### config.mk
export PLATFORM = asap7
export DESIGN_NAME = rtmc_spi_regbus
export DESIGN_NICKNAME = d
export VERILOG_FILES = /design/src/rtl/rtmc_spi_regbus.sv
export SDC_FILE = /design/constraint.sdc
export NUM_CORES = 1
export LEC_CHECK = 0
export ABC_CLOCK_PERIOD_IN_PS = 620
export BUFFER_PORTS_ARGS = -buffer_cell BUFx2_ASAP7_75t_R
export CORE_UTILIZATION = 55
export CORNER = WC
export DETAILED_ROUTE_END_ITERATION = 12
export HOLD_SLACK_MARGIN = 2.0
export PLACE_DENSITY_LB_ADDON = 0.25
export SYNTH_ARGS = -nofsm -noshare
export SYNTH_HDL_FRONTEND = slang
export SYNTH_SLANG_ARGS = --single-unit
### constraint.sdc
# times in ps, capacitances in fF
create_clock -name clk -period 620 [get_ports clk]
set_clock_uncertainty 10 [all_clocks]
set_input_delay 93 -clock clk [delete_from_list [all_inputs] [get_ports clk]]
set_output_delay 93 -clock clk [all_outputs]
set_load 3 [all_outputs]
### src/rtl/rtmc_spi_regbus.sv
// SPI mode-0 slave bridging command/address/data frames onto a simple register bus.
// All SPI inputs are resynchronised into clk; sclk must be at most clk/8.
module rtmc_spi_regbus #(
  parameter int ADDR_W  = 8,
  parameter int DATA_W  = 16,
  parameter int TIMEOUT = 15
) (
  input  logic              clk,
  input  logic              rst_n,
  input  logic              spi_sclk,
  input  logic              spi_cs_n,
  input  logic              spi_mosi,
  output logic              spi_miso,
  output logic              spi_miso_oe,
  output logic [ADDR_W-1:0] reg_addr,
  output logic [DATA_W-1:0] reg_wdat,
  output logic              reg_wr,
  output logic              reg_rd,
  input  logic [DATA_W-1:0] reg_rdat,
  input  logic              reg_ack,
  output logic              busy,
  output logic              err
);

  localparam int TW = $clog2(TIMEOUT + 1);

  typedef enum logic [1:0] {IDLE, SHIFT, BUS, DRAIN} state_t;

  state_t state, state_nxt;

  logic [1:0]    sclk_s, cs_s, mosi_s;
  logic          sclk_d, cs_d;
  logic          cs_q, mosi_q;
  logic          sclk_rise, sclk_fall, cs_fall;

  logic [5:0]    bit_cnt;
  logic [22:0]   sh_in;
  logic [23:0]   nsh;
  logic          wr_frame;
  logic          strobe;
  logic [TW-1:0] tcnt;
  logic [15:0]   miso_sh;
  logic          miso_q;
  logic          counting, launch, bus_done;

  always_ff @(posedge clk or negedge rst_n) begin
    if (!rst_n) begin
      sclk_s <= '0;
      cs_s   <= '1;
      mosi_s <= '0;
      sclk_d <= 1'b0;
      cs_d   <= 1'b1;
    end else begin
      sclk_s <= {sclk_s[0], spi_sclk};
      cs_s   <= {cs_s[0], spi_cs_n};
      mosi_s <= {mosi_s[0], spi_mosi};
      sclk_d <= sclk_s[1];
      cs_d   <= cs_s[1];
    end
  end

  assign cs_q      = cs_s[1];
  assign mosi_q    = mosi_s[1];
  assign sclk_rise = sclk_s[1] & ~sclk_d;
  assign sclk_fall = ~sclk_s[1] & sclk_d;
  assign cs_fall   = cs_d & ~cs_q;
  assign nsh       = {sh_in, mosi_q};

  // Read frames keep counting turnaround bits while the bus transaction runs.
  assign counting = ((state == SHIFT) || ((state == BUS) && !wr_frame))
                    && !cs_q && (bit_cnt < 6'd40);
  assign launch   = (state == SHIFT) && !cs_q && sclk_rise &&
                    (wr_frame ? (bit_cnt == 6'd31) : (bit_cnt == 6'd15));
  assign bus_done = strobe && (reg_ack || (tcnt == TW'(TIMEOUT - 1)));

  always_ff @(posedge clk or negedge rst_n) begin
    if (!rst_n) state <= IDLE;
    else        state <= state_nxt;
  end

  always_comb begin
    state_nxt = state;
    case (state)
      IDLE:  if (cs_fall) state_nxt = SHIFT;
      SHIFT: begin
        if (cs_q)                    state_nxt = IDLE;
        else if (launch)             state_nxt = BUS;
        else if (bit_cnt == 6'd40)   state_nxt = DRAIN;
      end
      BUS: begin
        if (bus_done) begin
          if (cs_q)                               state_nxt = IDLE;
          else if (wr_frame || bit_cnt == 6'd40)  state_nxt = DRAIN;
          else                                    state_nxt = SHIFT;
        end
      end
      DRAIN: if (cs_q) state_nxt = IDLE;
      default: state_nxt = IDLE;
    endcase
  end

  always_comb begin
    busy        = (state != IDLE);
    reg_wr      = strobe & wr_frame;
    reg_rd      = strobe & ~wr_frame;
    spi_miso_oe = ~cs_q;
    spi_miso    = miso_q;
  end

  always_ff @(posedge clk or negedge rst_n) begin
    if (!rst_n) begin
      bit_cnt  <= '0;
      sh_in    <= '0;
      wr_frame <= 1'b0;
      strobe   <= 1'b0;
      tcnt     <= '0;
      miso_sh  <= '0;
      miso_q   <= 1'b0;
      err      <= 1'b0;
      reg_addr <= '0;
      reg_wdat <= '0;
    end else begin
      if ((state == IDLE) && cs_fall) begin
        bit_cnt  <= '0;
        sh_in    <= '0;
        wr_frame <= 1'b0;
        miso_sh  <= '0;
        err      <= 1'b0;
      end else if (counting && sclk_rise) begin
        bit_cnt <= bit_cnt + 6'd1;
        sh_in   <= nsh[22:0];
        if (bit_cnt == 6'd0) wr_frame <= mosi_q;
      end

      if (launch) begin
        strobe <= 1'b1;
        tcnt   <= '0;
        if (wr_frame) begin
          reg_addr <= ADDR_W'(nsh[23:16]);
          reg_wdat <= DATA_W'(nsh[15:0]);
        end else begin
          reg_addr <= ADDR_W'(nsh[7:0]);
        end
      end else if ((state == BUS) && strobe) begin
        if (reg_ack) begin
          strobe <= 1'b0;
          if (!wr_frame) miso_sh <= 16'(reg_rdat);
        end else if (tcnt == TW'(TIMEOUT - 1)) begin
          strobe <= 1'b0;
          err    <= 1'b1;
          if (!wr_frame) miso_sh <= '1;
        end else begin
          tcnt <= tcnt + 1'b1;
        end
      end

      // Data bit n+1 must be on MISO after the falling edge that follows bit n.
      if (cs_q) begin
        miso_q <= 1'b0;
      end else if (sclk_fall) begin
        if (!wr_frame && (state != IDLE) && (bit_cnt >= 6'd24) && (bit_cnt < 6'd40)) begin
          miso_q  <= miso_sh[15];
          miso_sh <= {miso_sh[14:0], 1'b0};
        end else begin
          miso_q <= 1'b0;
        end
      end
    end
  end

endmodule

==> impl_summary.md, run 1 <==
Logic synthesis
Ranked by total cell area, the synthesized netlist is headed by DFFASRHQNx1_ASAP7_75t_R 53%, OAI21x1_ASAP7_75t_R 5.6%, OAI22x1_ASAP7_75t_R 5.4%. The portion of synthesized cell area occupied by the leading cell type is 52.6%. The top flip-flop cell by instance count after synthesis is DFFASRHQNx1_ASAP7_75t_R. The async set-or-reset flop fraction in the synthesized netlist is 100%.

The share of the synthesized netlist area taken by xor and xnor gates is 1.02%. Summing the sequential cell areas from Yosys gives 52.6% of the chip area. The cell count after synthesis is slightly below 400. The synthesized netlist devotes 22.6% of its cell area to compound gates. In this run, synthesis produced a sequential element count of 87. Summing the areas of all and, or, nand and nor instances in the mapped netlist gives 16.0% of the synthesized area. The average cell area after synthesis is 0.160 um^2. The summed instance area of the synthesized netlist is around 63 um^2. The count of cell types in the netlist is 36. After synthesis, the largest family of logic cells by area is compound AO/OA/AOI/OAI gates. The cell type with the largest total area after synthesis is DFFASRHQNx1_ASAP7_75t_R. For this run, the number of Yosys warnings is 1. After Yosys synthesis, full adders, half adders and majority gates account for 0% of the synthesized area.

Floorplanning
The number of rows created at floorplan is 39. The initial cell density of the core is 55.9%. The height of the die is 12.7 um. The number of top-level pins is 52.

The core outline area is 112 um^2. The die covers 161 um^2. The floorplan step set the die width to roughly 13 um.

GRT
For this run, the total global-route usage over all layers was measured as 8.16%. Entering global routing, the biggest net connects a little over 60 pins. The total overflow left after global routing is 0.

The first global-routing pass estimated 1.74 mm of wire. The via count of the first global-routing pass was 3811.

STA
The number of pins with negative max-slew slack in the final report is 0. The final critical-path setup slack is roughly 100 ps. The remaining max-slew budget at the tightest pin is 20.4%. At the pin with the least slew margin, the transition time is about 250 ps. The final number of setup-violating endpoints is 0. The final-report hold violation count was 0. The summed negative setup slack over all endpoints is 0 ps.

Setup repair after global routing left no endpoint under its margin. Counting I/O delays and the setup requirement, the final critical path takes 515 ps. Derived from the worst setup path, the maximum achievable clock frequency is roughly 1900 MHz. The share of the clock period used by the worst path after layout is ~83%.

Route
After detailed routing, the number of remaining DRC violations is 0. The highest metal layer with signal wires is M5. The via-per-instance ratio is ~6.6. The count of nets left with antenna violations after detail routing is 0.

For this block, the initial DRC count from the detailed router was ~120. Dividing the detail-routed wire length by the instance count gives around 1.7 um. Wires add up to roughly 1.1 mm. The first detailed-routing pass ran for 4 iterations. For this block, wires on M2 add up to 391 um. Summed over all nets, wire length on M3 after detailed routing comes to 554 um. The routed wire length on M4 is 78 um. The number of vias after detailed routing is 4012.

Setup path
The most critical setup path has its startpoint at state[1]$_DFFE_PN0P_. The biggest fanout along the worst timing path is 33. Measured in cells, the most critical reg-to-reg path has a length of 6. The endpoint of the lowest-slack register-to-register path is wr_frame$_DFFE_PN0P_. The minimum setup slack among reg-to-reg paths is 105 ps. The critical path data required time is 672 ps. The worst setup path is launched from a register.

At the worst endpoint, the arrival time is 567 ps. STA classifies the critical path endpoint as a register. The worst setup path endpoint is wr_frame$_DFFE_PN0P_. The worst register-to-register path begins at state[1]$_DFFE_PN0P_.

The critical path is of the register to register type.

Layout
The final standard cell area without fillers is 72.8 um^2. The final layout net count is 548. The share of post-route cells with drive strength above 1 is between 20% and 30%. The area taken by flip-flops and latches is 33.0 um^2. The area taken by multi-input logic gates is 24.8 um^2. The library cells used most frequently in the layout, excluding fill and tap cells, are 87 x DFFASRHQNx1_ASAP7_75t_R, 87 x TIEHIx1_ASAP7_75t_R, 60 x BUFx2_ASAP7_75t_R, 59 x INVx1_ASAP7_75t_R, 30 x OAI21x1_ASAP7_75t_R.

The layout has 580 filler cells. From synthesis to final layout, the design area changed by 16.2%. 0 antenna diodes ended up in the layout.

Flow run
The number of maximum-capacitance violations is 0.

CTS
The post-CTS setup buffer count is 0. The sink count of the clock tree is 87. The insertion delay of the later-clocked pin in the worst-skew pair is roughly 94 ps. The CTS tree is done. The H-tree generated during clock tree synthesis spans 3 levels. Clock tree synthesis inserted a total of 9 buffers. The master cell of the clock root buffer is BUFx4_ASAP7_75t_R. The number of buffers on the longest clock path is 2. After clock tree synthesis, the clock-pin slew on the worst setup and hold paths is 39 ps.

Placed design
Summing all placed instances gives a cell area of 70.9 um^2. At the end of routability-driven placement, the weighted congestion stood at approximately 0.54. The total of buffers placed on input and output ports is 51.

The worst slack after detailed placement is 115 ps. Detailed placement finished with a half-perimeter wire length of about 740 um.

Pwr
Overall power consumption after layout is estimated at ~320 uW. The peak supply drop is 2.64 mV. In this run the static leakage power is 0.737 uW. The total power per unit cell area is ~4500 nW/um^2.

Run status
The run finished with clean final reports.

Worst hold path
The class of the most critical hold timing path is primary input to register.
cell usage after synthesis (2+ instances only):
master / number
NOR2x1_ASAP7_75t_R: 3
OR3x1_ASAP7_75t_R: 8
XNOR2x2_ASAP7_75t_R: 2
BUFx2_ASAP7_75t_R: 13
OR5x1_ASAP7_75t_R: 2
AO21x1_ASAP7_75t_R: 15
NAND2x1_ASAP7_75t_R: 16
AND4x1_ASAP7_75t_R: 5
OAI21x1_ASAP7_75t_R: 30
OA21x2_ASAP7_75t_R: 4
OA211x2_ASAP7_75t_R: 3
OR4x1_ASAP7_75t_R: 2
AND2x4_ASAP7_75t_R: 10
OR2x2_ASAP7_75t_R: 17
DFFASRHQNx1_ASAP7_75t_R: 87
AND5x1_ASAP7_75t_R: 2
AND2x2_ASAP7_75t_R: 22
AND3x1_ASAP7_75t_R: 10
INVx1_ASAP7_75t_R: 59
XOR2x2_ASAP7_75t_R: 2
AO221x1_ASAP7_75t_R: 15
BUFx4f_ASAP7_75t_R: 2
BUFx3_ASAP7_75t_R: 8
BUFx6f_ASAP7_75t_R: 2
AOI21x1_ASAP7_75t_R: 19
AOI211x1_ASAP7_75t_R: 2
OAI22x1_ASAP7_75t_R: 23
flip-flops by register name (all words and copies together), names as in the netlist:
| name | flops |
|---|---|
| wr_frame | 1 |
| cs_s | 2 |
| strobe | 1 |
| reg_wdat | 16 |
| state | 2 |
| mosi_s | 2 |
| reg_addr | 8 |
| sclk_s | 2 |
| sclk_d | 1 |
| sh_in | 23 |
| tcnt | 4 |
| bit_cnt | 6 |
| cs_d | 1 |
| err | 1 |
| spi_miso | 1 |
| miso_sh | 16 |
worst min path at each step:
stage	slack [ps]	from	end	depth (start not counted)
finish	12	spi_mosi	mosi_s[0]$_DFF_PN0_	2
global route	6	spi_mosi	mosi_s[0]$_DFF_PN0_	2
CTS	9	spi_mosi	mosi_s[0]$_DFF_PN0_	2
detailed placement	58	mosi_s[0]$_DFF_PN0_	mosi_s[1]$_DFF_PN0_	1
global placement	58	mosi_s[0]$_DFF_PN0_	mosi_s[1]$_DFF_PN0_	1
floorplan	40	rst_n	cs_d$_DFF_PN1_	0
stage by stage:
stage | hold slack (ps) | util, % | cells
final | 12.1 | 65.0 | 609
after global routing | 5.91 | 65.0 | 609
after CTS | 9.42 | 65.0 | 609
after detailed placement | 58.4 | 63.3 | 590
after global placement | 57.8 | 63.3 | 590
after floorplan | 40.2 | - | 478
cell type report:
cell class / count / share of cell area, %
Timing Repair Buffer: 62 / 6.33
Clock buffer: 12 / 1.88
Sequential cell: 87 / 45.3
Multi-Input combinational cell: 219 / 34.1
Inverter: 60 / 3.64
Tie cell: 87 / 5.22
Tap cell: 78 / 3.12
Clock inverter: 4 / 0.460
power breakdown:
| group | switching, uW | internal, uW | leakage, uW |
|---|---|---|---|
| Combinational | 52.2 | 54.5 | 0.540 |
| Sequential | 23.6 | 117 | 0.168 |
| Clock | 43.2 | 33.8 | 0.0286 |
logic make-up after synthesis:
family | after synthesis
other | 1
XOR/XNOR | 4
buffers and inverters | 85
AO/OA/AOI/OAI | 114
flip-flops | 87
AND/OR/NAND/NOR | 101
routing by layer:
layer | GRT usage (%) | vias up
M2 | 18.3 | 2276
M1 | - | 1497
M3 | 17.0 | 201
M5 | 2.43 | 0
M7 | 0 | -
M4 | 2.38 | 38
M6 | 0 | 0
critical path: stages, from the launching register on:
cell and delay (ps):
DFFASRHQNx1_ASAP7_75t_R 149, INVx1_ASAP7_75t_R 60, AND3x1_ASAP7_75t_R 57, OAI21x1_ASAP7_75t_R 24, BUFx5_ASAP7_75t_R 73, OR4x1_ASAP7_75t_R 73
AOI211x1_ASAP7_75t_R 24
what timing repair did:
item                                   in CTS  in global routing
hold buffers                                3                  0
gates resized for setup                     0                  0
endpoints found under the hold margin       3                  0
Power figures use the tool's default switching activity.
==> run 2: changes to the inputs <==
Settings changed: ABC_CLOCK_PERIOD_IN_PS 620 to 490.
Clock period 620 ps to 490 ps, I/O delays scaled along.
==> impl_summary.md, run 2 (synthesized netlist as in run 1, its figures left out) <==
CTS
The CTS tree is done (unchanged). The master cell of the clock root buffer is BUFx4_ASAP7_75t_R (unchanged). The number of H-tree branching levels is 3 (unchanged). The clock buffer count from CTS came to 9 (unchanged).

The clock-pin slew on the worst setup and hold paths is 38 ps (was 39 ps). The insertion delay of the later-clocked pin in the worst-skew pair is 94 ps (about the same). The number of buffers on the longest clock path is 2 (unchanged). The post-CTS setup buffer count is 0 (unchanged). The sink count of the clock tree was 87 (unchanged).

Layout
The final layout net count was 565 (was 548). Largest registers ranked by flip-flop count: sh_in: 23 flops, miso_sh: 16 flops, reg_wdat: 16 flops (unchanged). The area added between synthesis and finish is 18.6% (was 16.2%). The largest register by flop count is sh_in (unchanged). The share of post-route cells with drive strength above 1 came to 29.2% (was 26.9%). The fill cell total of the finished layout is 608 (was 580). The number of flip-flops under the largest register name came to 23 (unchanged).

Most frequent cells in the layout: 87 x DFFASRHQNx1_ASAP7_75t_R, 87 x TIEHIx1_ASAP7_75t_R, 71 x BUFx2_ASAP7_75t_R, 59 x INVx1_ASAP7_75t_R, 30 x OAI21x1_ASAP7_75t_R (was 87 x DFFASRHQNx1_ASAP7_75t_R, 87 x TIEHIx1_ASAP7_75t_R, 60 x BUFx2_ASAP7_75t_R, 59 x INVx1_ASAP7_75t_R, 30 x OAI21x1_ASAP7_75t_R). The count of inserted antenna diode cells was 0 (unchanged).

Placed design
The total of buffers placed on input and output ports is 51 (unchanged). The post-detailed-placement half-perimeter wirelength is 772 um (was 735 um). The worst slack after detailed placement is 23.5 ps (was 115 ps). The final weighted congestion in routability-driven placement came to 0.534 (was 0.538).

STA
The final critical-path setup slack is 14.7 ps (was 105 ps). The minimum period implied by the final worst setup slack was 475 ps (was 515 ps). The remaining max-slew budget at the tightest pin is 38.6% (was 20.4%). The final-report hold violation count is 0 (unchanged). The summed negative setup slack over all endpoints came to 0 ps (unchanged). The number of pins with negative max-slew slack in the final report is 0 (unchanged). The share of the clock period used by the worst path after layout is 97.0% (was 83.1%).

The actual transition at the worst max-transition pin is 196 ps (was 255 ps). The maximum operating frequency was 2100 MHz (was 1940 MHz). The final number of setup-violating endpoints is 0 (unchanged).

Setup repair after global routing missed its margin: false (unchanged).

Pwr
The leakage power figure is 0.768 uW (was 0.737 uW). The total power per unit cell area is 5670 nW/um^2 (was 4460 nW/um^2). The peak supply drop is 3.49 mV (was 2.64 mV).

Floorplanning
The area enclosed by the die boundary is 161 um^2 (unchanged). The height of the die is 12.7 um (unchanged). The core outline area was 112 um^2 (unchanged).

The initial cell density of the core is 55.9% (unchanged). The number of top-level pins is 52 (unchanged). The horizontal die dimension came to 12.7 um (unchanged).

The number of rows created at floorplan is 39 (unchanged).

Setup path
The gate family responsible for the most delay along the worst path is simple AND/OR/NAND/NOR gates (was flip-flops). The largest incremental delay on the critical path is 139 ps (was 149 ps). The slowest cell on the critical path is DFFASRHQNx1_ASAP7_75t_R (unchanged). The critical path data required time is 541 ps (was 672 ps). Critical-path cell list: OR5x1 > OR4x2 > AND2x2 > AOI21x1 (was INVx1 > AND3x1 > OAI21x1 > BUFx5 > OR4x1 > AOI211x1). The startpoint-to-endpoint class of the critical path is register to register (unchanged).

The biggest fanout along the worst timing path is 16 (was 33). The worst endpoint data arrival time is 526 ps (was 567 ps). The combined buffer and inverter count along the critical path was 0 (was 2). The critical path capture point type is a register (unchanged).

The launching element type of the critical path is a register (unchanged).

GRT
The combined global-route utilization of all metal layers is 8.83% (was 8.16%). The wire length of the first global-routing pass is 1.86 mm (was 1.74 mm). The leftover overflow at the end of global routing was 0 (unchanged). The via count of the first global-routing pass is 4008 (was 3811).

The pin count of the biggest net entering global routing was 49 (was 62).

Route
The remaining design rule violation count is 0 (unchanged). The via-per-instance ratio is 6.55 (was 6.59). The count of nets left with antenna violations after detail routing is 0 (unchanged). The total iterations of the first detailed-routing run came to 4 (unchanged). The DRC marker count from the first detailed-route iteration is 139 (was 117). The final routed wire length divided by cell count is 1.78 um (was 1.73 um). The number of vias after detailed routing came to 4103 (was 4012). The routed wire length is 1.11 mm (was 1.05 mm).

Flow run
The number of maximum-capacitance violations is 0 (unchanged).

Worst hold path
The class of the most critical hold timing path is primary input to register (unchanged).

Run status
Status: finished, final reports clean (unchanged).
[run 2: cell type report]
type	count	area [um^2]	area share, %
repair buffers	79	6.11	8.22
clock buffers	12	1.37	1.84
flip-flops and latches	87	33.0	44.4
well taps	78	2.27	3.06
inverters	60	2.65	3.57
clock inverters	4	0.335	0.451
tie cells	87	3.81	5.12
multi-input cells	219	24.8	33.4
[run 2: power by group]
part	switching, uW	internal (uW)	leakage, uW
clock	55.6	42.7	0.0286
combinational	73.4	75.5	0.571
sequential	25.6	148	0.168
total	155	266	0.768
[run 2: path summary, 6_finish.rpt]
path                                      start                      end  slack, ps  cells past startpoint
min in group asynchronous                 rst_n  reg_addr[4]$_DFFE_PN0P_         17                      2
setup reg to reg           state[0]$_DFFE_PN0P_  reg_wdat[5]$_DFFE_PN0P_         15                      4
setup / recovery           state[0]$_DFFE_PN0P_  reg_wdat[5]$_DFFE_PN0P_         15                      4
hold reg to reg               cs_s[0]$_DFF_PN1_        cs_s[1]$_DFF_PN1_         54                      1
max in group asynchronous                 rst_n    sh_in[12]$_DFFE_PN0P_        294                      3
hold / removal                          reg_ack            err$_DFF_PN0_         14                      3
[run 2: timing repair]
action	in CTS	in global routing
hold endpoints to repair	21	0
hold buffers	7	0
gates resized for setup	0	0
[run 2: per-stage QoR]
stage	cell area, um^2	std cells	utilization (%)	hold slack (ps)	power, uW
final	74.3	626	66.4	14.2	421
after global placement	72.1	603	64.4	58.9	322
after detailed placement	72.1	603	64.4	60.2	325
after global routing	74.3	626	66.4	6.26	438
after floorplan	66.4	478	-	20.7	300
after CTS	74.3	626	66.4	11.3	422
[run 2: tightest hold or removal path, delay by kind of cell]
| family | cells | cell delay [ps] |
|---|---|---|
| buf+inv | 2 | 38 |
| compound gates | 1 | 33 |
[run 2: per-layer routing]
metal | track usage, % | share of wire (%) | up-vias | wire, um
M5 | 3.47 | 3.5 | 0 | 39
M1 | - | - | 1531 | -
M7 | 0 | 0 | - | 0
M3 | 18.2 | 52 | 211 | 576
M2 | 19.6 | 38 | 2317 | 417
M6 | 0 | 0 | 0 | 0
M4 | 2.21 | 7.1 | 44 | 79
==> run 3: changes to the inputs <==
Settings changed: BUFFER_PORTS_ARGS -buffer_cell BUFx2_ASAP7_75t_R to not set, DONT_BUFFER_PORTS set to 1, PLACE_DENSITY set to 0.75, PLACE_DENSITY_LB_ADDON 0.25 to not set.
==> impl_summary.md, run 3 (synthesized netlist as in run 1, its figures left out) <==
Layout
The largest register by flop count is sh_in (unchanged). The final standard cell utilization of the core is 64.1% (was 66.4%). The share of post-route cells with drive strength above 1 came to 24.8% (was 29.2%). The area added between synthesis and finish is 14.6% (was 18.6%).

The count of inserted antenna diode cells is 0 (unchanged). Most frequent cells in the layout: 87 x DFFASRHQNx1_ASAP7_75t_R, 87 x TIEHIx1_ASAP7_75t_R, 59 x INVx1_ASAP7_75t_R, 44 x BUFx2_ASAP7_75t_R, 30 x OAI21x1_ASAP7_75t_R (was 87 x DFFASRHQNx1_ASAP7_75t_R, 87 x TIEHIx1_ASAP7_75t_R, 71 x BUFx2_ASAP7_75t_R, 59 x INVx1_ASAP7_75t_R, 30 x OAI21x1_ASAP7_75t_R). The number of flip-flops under the largest register name came to 23 (unchanged). Largest registers ranked by flip-flop count: sh_in: 23 flops, miso_sh: 16 flops, reg_wdat: 16 flops (unchanged). The final layout net count is 536 (was 565).

Setup path
The critical path capture point type is a register (unchanged). The largest incremental delay on the critical path is 98 ps (was 139 ps). The reg-to-reg critical path startpoint is bit_cnt[5]$_DFFE_PN0P_ (was state[0]$_DFFE_PN0P_). The critical path startpoint was bit_cnt[5]$_DFFE_PN0P_ (was state[0]$_DFFE_PN0P_). The biggest fanout along the worst timing path was 18 (was 16). The launching element type of the critical path is a register (unchanged). The library cell appearing most often on the critical path is OAI21x1_ASAP7_75t_R. The slowest cell on the critical path is DFFASRHQNx1_ASAP7_75t_R (unchanged). The critical path data required time is 542 ps (was 541 ps). Critical-path cell list: BUFx2 > AO21x1 > AND4x1 > OAI21x1 > BUFx3 > OAI21x1 > AND3x1 (was OR5x1 > OR4x2 > AND2x2 > AOI21x1).

The startpoint-to-endpoint class of the critical path was register to register (unchanged). The minimum setup slack among reg-to-reg paths is 15 ps (about the same). The worst endpoint data arrival time is 527 ps (was 526 ps).

Route
The DRC marker count from the first detailed-route iteration is 85 (was 139). The number of vias after detailed routing is 3982 (was 4103). The via-per-instance ratio is 6.70 (was 6.55). The routed wire length is 1.06 mm (was 1.11 mm). The remaining design rule violation count is 0 (unchanged). The final routed wire length divided by cell count was 1.78 um (about the same). The total iterations of the first detailed-routing run is 4 (unchanged). The count of nets left with antenna violations after detail routing is 0 (unchanged).

STA
The actual transition at the worst max-transition pin is 181 ps (was 196 ps). The final critical-path setup slack came to 14.6 ps (was 14.7 ps). The final number of setup-violating endpoints came to 0 (unchanged).

Setup repair after global routing missed its margin: false (unchanged). The number of pins with negative max-slew slack in the final report is 0 (unchanged). The summed negative setup slack over all endpoints is 0 ps (unchanged). The final-layout worst hold slack is 7.68 ps (was 14.2 ps). The minimum period implied by the final worst setup slack is 475 ps (about the same).

The final-report hold violation count is 0 (unchanged). The maximum operating frequency was 2100 MHz (about the same). The remaining max-slew budget at the tightest pin is 43.3% (was 38.6%). The share of the clock period used by the worst path after layout came to 97.0% (about the same).

Floorplanning
The number of top-level pins is 52 (unchanged). The height of the die was 12.7 um (unchanged). The core outline area is 112 um^2 (unchanged). The area enclosed by the die boundary is 161 um^2 (unchanged). The number of rows created at floorplan is 39 (unchanged).

The initial cell density of the core is 55.9% (unchanged). The horizontal die dimension was 12.7 um (unchanged).

Placed design
The worst slack after detailed placement was 26.4 ps (was 23.5 ps). The total of buffers placed on input and output ports is 0 (was 51). The final weighted congestion in routability-driven placement is 0.558 (was 0.534).

The post-detailed-placement half-perimeter wirelength was 747 um (was 772 um).

CTS
The insertion delay of the later-clocked pin in the worst-skew pair came to 91 ps (was 94 ps). The number of H-tree branching levels came to 3 (unchanged). The clock buffer count from CTS was 9 (unchanged).

The post-CTS setup buffer count came to 0 (unchanged). The count of hold buffers inserted by post-cts repair is 23 (was 7). The clock-pin slew on the worst setup and hold paths is 36 ps (was 38 ps). The CTS tree is done (unchanged). The master cell of the clock root buffer is BUFx4_ASAP7_75t_R (unchanged). The number of buffers on the longest clock path is 2 (unchanged). The sink count of the clock tree is 87 (unchanged).

GRT
The leftover overflow at the end of global routing is 0 (unchanged). The pin count of the biggest net entering global routing is 88 (was 49). The combined global-route utilization of all metal layers is 8.21% (was 8.83%). The wire length of the first global-routing pass is 1.74 mm (was 1.86 mm).

The via count of the first global-routing pass was 3711 (was 4008).

Pwr
The leakage power figure is 0.695 uW (was 0.768 uW). The total power per unit cell area is 5690 nW/um^2 (was 5670 nW/um^2). The total design power is 408 uW (was 421 uW).

The peak supply drop is 3.12 mV (was 3.49 mV).

Flow run
The number of maximum-capacitance violations is 0 (unchanged).

Worst hold path
The hold path startpoint is reg_ack (unchanged). The class of the most critical hold timing path is primary input to register (unchanged).

Run status
Status: finished, final reports clean (unchanged).
run 3: layout make-up:
cell class | count | area, um^2
well taps | 78 | 2.27
repair buffers | 50 | 3.89
fillers | 592 | 40.2
clock inverters | 1 | 0.0729
flip-flops and latches | 87 | 33.0
multi-input cells | 219 | 24.8
inverters | 60 | 2.65
clock buffers | 12 | 1.34
tie cells | 87 | 3.81
run 3: per-layer routing:
layer	up-vias	routed length, um	track usage (%)	share of wire [%]
M3	210	554	16.9	52
M6	0	0	0	0
M2	2264	392	19.0	37
M1	1470	-	-	-
M7	-	0	0	0
M4	38	78	1.74	7.4
M5	0	33	2.76	3.1
run 3: where the power goes:
| part | internal, uW | total [uW] | switching (uW) | leakage [uW] |
|---|---|---|---|---|
| Clock | 38.8 | 88.1 | 49.2 | 0.0235 |
| Combinational | 74.6 | 148 | 73.4 | 0.504 |
| Sequential | 148 | 172 | 23.7 | 0.168 |
run 3: path summary, 6_finish.rpt:
check                                     endpoint  depth (start not counted)
max in group asynchronous           cs_d$_DFF_PN1_                          2
hold / removal                       err$_DFF_PN0_                          3
min in group asynchronous  reg_addr[2]$_DFFE_PN0P_                          2
setup reg to reg            bit_cnt[2]$_DFFE_PN0P_                          7
hold reg to reg                  cs_s[1]$_DFF_PN1_                          1
setup / recovery            bit_cnt[2]$_DFFE_PN0P_                          7
run 3: stage by stage:
step / std cells / cell area (um^2)
global route: 594 / 71.8
CTS: 589 / 71.5
global placement: 553 / 68.3
floorplan: 478 / 66.4
finish: 594 / 71.8
detailed placement: 553 / 68.3
run 3: critical path: cells and delay by family, from the launching register on:
kind	cells	cell delay (ps)
DFF	1	98
AOI/OAI and AO/OA	3	108
buffers and inverters	2	126
and+or+nand+nor	2	102
